File: config.mk
export PLATFORM = ihp-sg13g2
export DESIGN_NAME = sched_ws
export DESIGN_NICKNAME = d
export VERILOG_FILES = /design/src/rtl/sched_pkg.sv /design/src/rtl/sched_ws_wait_timer.sv /design/src/rtl/sched_ws.sv
export SDC_FILE = /design/constraint.sdc
export NUM_CORES = 1
export LEC_CHECK = 0
export BUFFER_PORTS_ARGS = -buffer_cell sg13g2_buf_2
export CAP_MARGIN = 20
export CORE_UTILIZATION = 48
export CTS_BUF_LIST = sg13g2_buf_4
export DETAILED_ROUTE_END_ITERATION = 8
export GPL_TIMING_DRIVEN = 0
export PLACE_DENSITY = 0.84
export SLEW_MARGIN = 10
export SYNTH_ARGS = -nofsm -noshare
export SYNTH_HDL_FRONTEND = slang
export SYNTH_SLANG_ARGS = --single-unit
File: constraint.sdc
create_clock -name clk -period 1.4 [get_ports clk]
set_input_delay 0.14 -clock clk [delete_from_list [all_inputs] [get_ports clk]]
set_output_delay 0.14 -clock clk [all_outputs]
set_load 0.03 [all_outputs]
File: src/rtl/sched_pkg.sv
// Shared encodings for the phase scheduler: state register values and the
// externally visible clk_stat codes used by the CPU top and debug monitor.
package sched_pkg;

  typedef logic [2:0] sched_state_t;

  localparam sched_state_t ST_HALT = 3'd0;
  localparam sched_state_t ST_F    = 3'd1;
  localparam sched_state_t ST_E    = 3'd2;
  localparam sched_state_t ST_M    = 3'd3;
  localparam sched_state_t ST_W    = 3'd4;

  localparam logic [2:0] CS_HALT  = 3'd0;
  localparam logic [2:0] CS_F     = 3'd1;
  localparam logic [2:0] CS_E     = 3'd2;
  localparam logic [2:0] CS_M     = 3'd3;
  localparam logic [2:0] CS_W     = 3'd4;
  localparam logic [2:0] CS_FWAIT = 3'd5;
  localparam logic [2:0] CS_MWAIT = 3'd6;

endpackage

File: src/rtl/sched_ws_wait_timer.sv
// Saturating wait-state counter; clear has priority over enable, and at_max
// flags the timeout threshold.
module wait_timer #(
  parameter int WAIT_W   = 4,
  parameter int WAIT_MAX = 15
) (
  input  logic              clk,
  input  logic              reset,
  input  logic              clr,
  input  logic              en,
  output logic [WAIT_W-1:0] cnt,
  output logic              at_max
);

  localparam logic [WAIT_W-1:0] MAX_V = WAIT_W'(WAIT_MAX);

  logic [WAIT_W-1:0] cnt_q, cnt_d;

  assign at_max = (cnt_q == MAX_V);
  assign cnt    = cnt_q;

  always_comb begin
    cnt_d = cnt_q;
    if (clr) begin
      cnt_d = '0;
    end else if (en && !at_max) begin
      cnt_d = cnt_q + WAIT_W'(1);
    end
  end

  always_ff @(posedge clk or negedge reset) begin
    if (!reset) begin
      cnt_q <= '0;
    end else begin
      cnt_q <= cnt_d;
    end
  end

endmodule

File: src/rtl/sched_ws.sv
// Phase scheduler: HALT/F/E/M/W sequencing with memory wait states,
// run/halt/single-step control and an instruction-retired counter.
module sched_ws
  import sched_pkg::*;
#(
  parameter int CNT_WIDTH = 32,
  parameter int WAIT_W    = 4,
  parameter int WAIT_MAX  = 15
) (
  input  logic                 clk,
  input  logic                 reset,
  input  logic                 run,
  input  logic                 step,
  input  logic                 mbus_ready,
  input  logic                 mem_req,
  output logic                 phf,
  output logic                 phe,
  output logic                 phm,
  output logic                 phw,
  output logic                 ph_done,
  output logic                 halted,
  output logic                 bus_err,
  output logic [WAIT_W-1:0]    wait_cnt,
  output logic [CNT_WIDTH-1:0] icnt,
  output logic [2:0]           clk_stat
);

  sched_state_t         state_q, state_d;
  logic                 step_mode_q, step_mode_d;
  logic [CNT_WIDTH-1:0] icnt_q, icnt_d;
  logic                 at_max;
  logic                 bus_phase;
  logic                 tmr_en;

  // Only F and a bus-using M sample mbus_ready and can accumulate waits.
  assign bus_phase = (state_q == ST_F) || ((state_q == ST_M) && mem_req);
  assign tmr_en    = bus_phase && !ph_done;
  assign bus_err   = bus_phase && at_max && !mbus_ready;
  assign halted    = (state_q == ST_HALT);
  assign icnt      = icnt_q;

  wait_timer #(
    .WAIT_W   (WAIT_W),
    .WAIT_MAX (WAIT_MAX)
  ) u_wait_timer (
    .clk    (clk),
    .reset  (reset),
    .clr    (!tmr_en),
    .en     (tmr_en),
    .cnt    (wait_cnt),
    .at_max (at_max)
  );

  always_comb begin
    phf      = 1'b0;
    phe      = 1'b0;
    phm      = 1'b0;
    phw      = 1'b0;
    ph_done  = 1'b0;
    clk_stat = CS_HALT;
    case (state_q)
      ST_F: begin
        phf      = 1'b1;
        ph_done  = mbus_ready || at_max;
        clk_stat = (wait_cnt != '0) ? CS_FWAIT : CS_F;
      end
      ST_E: begin
        phe      = 1'b1;
        ph_done  = 1'b1;
        clk_stat = CS_E;
      end
      ST_M: begin
        phm      = 1'b1;
        ph_done  = !mem_req || mbus_ready || at_max;
        clk_stat = (wait_cnt != '0) ? CS_MWAIT : CS_M;
      end
      ST_W: begin
        phw      = 1'b1;
        ph_done  = 1'b1;
        clk_stat = CS_W;
      end
      default: ;
    endcase
  end

  always_comb begin
    state_d     = state_q;
    step_mode_d = step_mode_q;
    icnt_d      = icnt_q;
    case (state_q)
      ST_HALT: begin
        if (run || step) begin
          state_d     = ST_F;
          step_mode_d = !run;
        end
      end
      ST_F: if (ph_done) state_d = ST_E;
      ST_E: state_d = ST_M;
      ST_M: if (ph_done) state_d = ST_W;
      ST_W: begin
        icnt_d  = icnt_q + CNT_WIDTH'(1);
        state_d = (run && !step_mode_q) ? ST_F : ST_HALT;
      end
      default: state_d = ST_HALT;
    endcase
  end

  always_ff @(posedge clk or negedge reset) begin
    if (!reset) begin
      state_q     <= ST_HALT;
      step_mode_q <= 1'b0;
      icnt_q      <= '0;
    end else begin
      state_q     <= state_d;
      step_mode_q <= step_mode_d;
      icnt_q      <= icnt_d;
    end
  end

endmodule

==> flow_metrics.env, run 1 <==
export IMPL_drtPass1Iterations=4
export IMPL_rr_worst_depth=6
export IMPL_slew_headroom_pct=87.8
export IMPL_metal4_length_um=167
export IMPL_drv_cap=0
export IMPL_grt_pass1_wl_um=9560
export IMPL_p_leak_nw=202
export IMPL_cts_buffer_depth=2
export IMPL_cts_buffers=9
export IMPL_tap_cell_count=0
export IMPL_min_from="run"
export IMPL_powerDensity_nw_per_um2=709
export IMPL_max_freq_mhz=748
export IMPL_insertion_delay_ns=0.23
export IMPL_metal2_length_um=3180
export IMPL_gp_congestion=0.517
export IMPL_finalSetupTns_ns=0
export IMPL_wl_metal3_um=2800
export IMPL_antenna_left=0
export IMPL_netlist_area_leader_share_pct=56.8
export IMPL_synth_cells=177
export IMPL_via_per_inst=5.85
export IMPL_path_clk_slew_ns=0.04
export IMPL_r2r_end="icnt[28]$_DFFE_PN0P_"
export IMPL_cts_root_buf="buf_4"
export IMPL_whs_path_depth=2
export IMPL_clock_sinks=40
export IMPL_fin_crit_sh_pct=95.5
export IMPL_status="finished, final reports clean"
export IMPL_port_buffers=51
export IMPL_drtIter0Drc=65
export IMPL_fin_crit_ns=1.34
export IMPL_antenna_found_initial=0
export IMPL_r2r_slack_ns=0.06
export IMPL_grt_overflow=0
export IMPL_drive_above_1_share_pct=26.4
export IMPL_drt_total_wl_um=6150
export IMPL_vias=1487
export IMPL_cp_max_fo=8
export IMPL_hold_buffers=0
export IMPL_timing_rr_start="icnt[3]$_DFFE_PN0P_"
export IMPL_hold_path_class="input port to flip-flop"
export IMPL_syn_area_um2=3450
export IMPL_vdd_drop_max_uv=9690
export IMPL_setup_worst_path_start_class="flip-flop"
export IMPL_first_global_vias=1521
export IMPL_syn2layout_area_growth_pct=21.1
export IMPL_crit_arrival_ns=1.45
export IMPL_worstMarginPinSlew_ns=0.305
export IMPL_ys_types=24
export IMPL_drv_fanout=0
export IMPL_chipWidth_um=120
export IMPL_synth_fp_nets=183
export IMPL_finalInstanceArea_um2=4180
export IMPL_syn_avg_cell_area_um2=19.5
export IMPL_setup_worst_path_class="flip-flop to flip-flop"
export IMPL_highest_layer="Metal4"
export IMPL_yosys_warnings=1
export IMPL_hold_viol=0
export IMPL_dieArea_um2=14300
export IMPL_drc=0
export IMPL_cp_data_required_time_ns=1.51
export IMPL_holdPathEnd="step_mode_q$_DFFE_PN0P_"
export IMPL_htree_levels=3
export IMPL_cts_tree="built"
export IMPL_postPlaceCellArea_um2=3980
export IMPL_antenna_cells=0
export IMPL_p_total_w=0.00296
export IMPL_synth_area_leaders="dfrbpq_1 57%, xnor2_1 10%, xor2_1 5.1%, nand4_1 3.8%, nand3_1 2.9%"
export IMPL_synth_top_cell_by_area="dfrbpq_1"
export IMPL_layout_nets=262
export IMPL_skew_ns=0.00176
export IMPL_initial_core_util_pct=49.1
export IMPL_grt_max_degree=9
export IMPL_fp_dieH_um=120
export IMPL_io_pins=52
export IMPL_synth_seq_cells=40
export IMPL_drt_wirelength_per_cell_um=24.2
export IMPL_hpwlAfterDp_um=4730
export IMPL_synth_seq_area_share_pct=56.8
export IMPL_grt_use_total_pct=6.17
export IMPL_rows=22
export IMPL_finalSetupViolations=0
export IMPL_setup_worst_path_end_class="flip-flop"
export IMPL_maxSlewViolCount=0
export IMPL_core_area_um2=7030
-- where the power goes --
group,internal [W],switching [W],total (W)
Sequential,0.00170,0.0000692,0.00177
Clock,0.000235,0.000239,0.000474
Combinational,0.000267,0.000450,0.000717
-- registers in the layout, indices dropped and copies added (netlist names) --
register	cells
state_q	3
u_wait_timer.cnt	4
icnt	32
step_mode_q	1
-- worst max-delay path by stage --
| stage | startpoint | end | slack [ns] | depth (start not counted) |
|---|---|---|---|---|
| finish | icnt[3]$_DFFE_PN0P_ | icnt[28]$_DFFE_PN0P_ | 0.06 | 6 |
| global route | icnt[3]$_DFFE_PN0P_ | icnt[28]$_DFFE_PN0P_ | -0.01 | 6 |
| CTS | state_q[2]$_DFFE_PN0P_ | clk_stat[2] | 0.01 | 6 |
| detailed placement | state_q[2]$_DFFE_PN0P_ | icnt[10]$_DFFE_PN0P_ | 0.04 | 6 |
| global placement | icnt[3]$_DFFE_PN0P_ | icnt[28]$_DFFE_PN0P_ | 0.03 | 4 |
| floorplan | icnt[4]$_DFFE_PN0P_ | icnt[22]$_DFFE_PN0P_ | 0.13 | 4 |
-- cell usage in the layout (no fill, tap or decap), drive strengths merged --
cell / Yosys / routed
buf: 4 / 81
dfrbpq: 40 / 40
xnor2: 24 / 24
nand2: 13 / 13
xor2: 12 / 12
nand4: 12 / 12
nor2: 12 / 12
nand3: 11 / 11
nor4: 9 / 9
and4: 6 / 6
inv: 5 / 5
and2: 5 / 5
a21oi: 5 / 5
nor2b: 4 / 4
nor3: 3 / 3
nand2b: 2 / 2
or2: 2 / 2
or4: 2 / 2
o21ai: 2 / 2
or3: 1 / 1
a22oi: 1 / 1
a21o: 1 / 1
mux2: 1 / 1
-- area by class of cell --
class / count / area [um2]
Clock buffer: 9 / 131
Inverter: 5 / 27.2
Fill cell: 360 / 2850
Timing Repair Buffer: 68 / 593
Buffer: 4 / 29.0
Sequential cell: 40 / 1960
Multi-Input combinational cell: 128 / 1440
-- what timing repair did --
item,CTS,global route
endpoints found under the setup margin,0,15
setup buffers,0,7
resized for setup,0,2
hold endpoints to repair,0,0
-- routing by layer --
metal	global-route usage, %	vias up
Metal5	0	-
Metal4	0.0998	0
Metal3	9.91	32
Metal2	15.3	650
Metal1	-	805
-- worst max-delay path: stages (launching register included) --
cell and delay (ns):
dfrbpq_1 0.25, nand4_1 0.15, buf_2 0.12, nor4_2 0.21, buf_1 0.20, nand4_1 0.16, xnor2_1 0.13
-- Yosys cell counts (all sizes together) --
master  count
nor3        3
a21oi       5
inv         5
o21ai       2
a22oi       1
buf         4
nand3      11
and2        5
mux2        1
nor2b       4
xnor2      24
or4         2
or3         1
and4        6
nor2       12
or2         2
nand2      13
dfrbpq     40
nand2b      2
xor2       12
nand4      12
nor4        9
a21o        1
-- stage by stage --
step	setup WS, ns	instances	util, %	hold slack (ns)
global placement	0.0348	228	55.7	0.270
detailed placement	0.0434	238	56.7	0.273
finish	0.0625	254	59.5	0.0581
global route	-0.0142	254	59.5	0.0310
floorplan	0.126	177	-	0.212
CTS	0.0129	247	58.6	0.0500
-- logic make-up (layout without fill, tap and decap cells) --
logic type             count (synthesis)  in the layout  share of synthesized area [%]
AO/OA/AOI/OAI                          9              9                           2.52
flip-flops                            40             40                           56.8
XOR/XNOR                              36             36                           15.2
AND/OR/NAND/NOR                       82             82                           23.4
buffers and inverters                  9             86                           1.63
multiplexers                           1              1                          0.526
Power figures use the tool's default switching activity.
==> run 2: changes to the inputs <==
--- a/config.mk
+++ b/config.mk
@@ -15,4 +15,5 @@
 export SLEW_MARGIN = 10
 export SYNTH_ARGS = -nofsm -noshare
 export SYNTH_HDL_FRONTEND = slang
+export SYNTH_HIERARCHICAL = 1
 export SYNTH_SLANG_ARGS = --single-unit
==> run 2 against run 1 <==
Effect of this change:
- utilization rose by 1.6 points
- worst setup slack improved by 0.025 ns
- clock skew rose by 0.0022 ns
- clock power barely moved
- cell count rose by 5.5%
- non-clock buffer count rose by 3
==> flow_metrics.env, run 2 <==
export IMPL_status="finished, final reports clean"
export IMPL_skew_ns=0.00392
export IMPL_grt_max_degree=9
export IMPL_syn_avg_cell_area_um2=18.8
export IMPL_antenna_left=0
export IMPL_antenna_found_initial=0
export IMPL_grt_pass1_wl_um=10200
export IMPL_syn_area_um2=3530
export IMPL_vdd_drop_max_uv=7510
export IMPL_vias=1581
export IMPL_max_freq_mhz=762
export IMPL_setup_worst_path_start_class="flip-flop"
export IMPL_slew_headroom_pct=90.6
export IMPL_ys_top_cells_by_count="40 x dfrbpq_1, 23 x xnor2_1, 13 x inv_1"
export IMPL_via_per_inst=5.90
export IMPL_maxSlewViolCount=0
export IMPL_hold_path_class="input port to flip-flop"
export IMPL_drv_fanout=0
export IMPL_path_clk_slew_ns=0.04
export IMPL_drtPass1Iterations=4
export IMPL_fin_cells=268
export IMPL_synth_cells=188
export IMPL_drt_total_wl_um=6560
export IMPL_p_leak_nw=195
export IMPL_netlist_area_leader_share_pct=55.5
export IMPL_synth_seq_area_share_pct=55.5
export IMPL_drv_cap=0
export IMPL_multi_input_area_um2=1470
export IMPL_drive_above_1_share_pct=30.2
export IMPL_placed_cells=250
export IMPL_port_buffers=51
export IMPL_grt_overflow=0
export IMPL_layout_nets=276
export IMPL_syn2layout_area_growth_pct=22.9
export IMPL_crit_arrival_ns=1.41
export IMPL_synth_area_leaders="dfrbpq_1 55%, xnor2_1 9.5%, xor2_1 4.1%, nand4_1 3.4%, nor3_1 2.8%"
export IMPL_tap_cell_count=0
export IMPL_grt_use_total_pct=6.39
export IMPL_cts_tree="built"
export IMPL_fp_dieH_um=121
export IMPL_fin_crit_ns=1.31
export IMPL_synth_top_cell_by_area="dfrbpq_1"
export IMPL_first_global_vias=1593
export IMPL_drc=0
export IMPL_rsz0062_at_grt="true"
export IMPL_core_area_um2=7110
export IMPL_initial_core_util_pct=49.7
export IMPL_cts_buffer_depth=2
export IMPL_cts_buffers=9
export IMPL_htree_levels=3
export IMPL_worstMarginPinSlew_ns=0.235
export IMPL_p_total_w=0.00290
export IMPL_gp_congestion=0.556
export IMPL_setup_worst_path_class="flip-flop to flip-flop"
export IMPL_drtIter0Drc=93
export IMPL_io_pins=52
export IMPL_final_util_pct=61.1
export IMPL_hpwlAfterDp_um=5050
export IMPL_cp_max_fo=8
export IMPL_wl_metal3_um=2980
export IMPL_yosys_warnings=4
export IMPL_final_common_cell="buf_2"
export IMPL_setup_worst_path_end_class="flip-flop"
export IMPL_metal4_length_um=146
export IMPL_fillers=386
export IMPL_synth_most_common_cell="dfrbpq_1"
export IMPL_regArea_um2=1960
export IMPL_powerDensity_nw_per_um2=669
export IMPL_synth_fp_nets=194
export IMPL_drt_wirelength_per_cell_um=24.5
export IMPL_metal2_length_um=3440
export IMPL_final_cell_mix="55 x buf_2, 39 x dfrbpq_1, 23 x xnor2_1"
export IMPL_chipWidth_um=121
export IMPL_cts_root_buf="buf_4"
export IMPL_antenna_cells=0
export IMPL_clock_sinks=40
export IMPL_finalSetupViolations=0
export IMPL_cp_data_required_time_ns=1.50
export IMPL_hold_viol=0
export IMPL_dieArea_um2=14600
export IMPL_synth_main_ff_cell="dfrbpq_1"
export IMPL_synth_seq_cells=40
export IMPL_ys_types=28
export IMPL_rows=22
export IMPL_insertion_delay_ns=0.22
export IMPL_fin_crit_sh_pct=93.8
export IMPL_finalSetupTns_ns=0
export IMPL_largest_reg_flops=32
-- run 2: critical path, stage by stage (launching register included) --
cell      delay (ns)
dfrbpq_2        0.20
buf_16          0.08
buf_2           0.11
nor2_2          0.08
and4_1          0.17
buf_4           0.11
nand3_1         0.10
buf_2           0.11
nor3_2          0.10
xor2_1          0.13
-- run 2: kinds of logic after synthesis --
group                     share of synthesized area (%)
AOI/OAI and AO/OA                                  3.24
and+or+nand+nor                                    22.9
DFF                                                55.5
xor gates and xnor gates                           13.6
buffers and inverters                              4.32
muxes                                             0.514
-- run 2: final timing paths --
path	start	end	slack (ns)	cells past startpoint
max	state_q[1]$_DFFE_PN0P_	icnt[31]$_DFFE_PN0P_	0.09	9
min	run	step_mode_q$_DFFE_PN0P_	0.07	2
max reg2reg	state_q[1]$_DFFE_PN0P_	icnt[31]$_DFFE_PN0P_	0.09	9
min reg2reg	icnt[31]$_DFFE_PN0P_	icnt[31]$_DFFE_PN0P_	0.28	1
max in group asynchronous	reset	u_wait_timer/cnt[3]$_DFFE_PN0P_	0.74	3
min in group asynchronous	reset	icnt[5]$_DFFE_PN0P_	0.12	1
-- run 2: repair_timing --
action | 4_1_cts | 5_1_grt
setup buffers | 4 | 5
gates resized for setup | 2 | 12
pin swaps | 1 | 4
setup endpoints to repair | 20 | 26
hold buffers | 0 | 0
-- run 2: per-stage QoR --
stage          worst slack (ns)  area, um2  hold slack [ns]
2_1_floorplan            0.0468       3530            0.212
3_3_place_gp           -0.00896       3990            0.266
3_5_place_dp             -0.144       4070            0.277
4_1_cts                 0.00837       4250           0.0569
5_1_grt                 -0.0125       4340           0.0413
6_report                 0.0874       4340           0.0672
-- run 2: routing by layer --
metal   track usage (%)  part of all wire, %  vias up
Metal5                0                    0        -
Metal3             9.89                   45       25
Metal4                0                  2.2        0
Metal1                -                    -      831
Metal2             16.4                   52      725
-- run 2: layout make-up --
| cell class | count | area share [%] |
|---|---|---|
| Multi-Input combinational cell | 131 | 33.8 |
| Clock buffer | 9 | 3.01 |
| Inverter | 13 | 1.63 |
| Buffer | 4 | 1.88 |
| Sequential cell | 40 | 45.2 |
| Timing Repair Buffer | 71 | 14.5 |
-- run 2: power breakdown --
group / switching, W / internal [W] / total (W)
clock network: 0.000238 / 0.000235 / 0.000474
logic: 0.000403 / 0.000278 / 0.000682
registers: 0.0000663 / 0.00168 / 0.00175
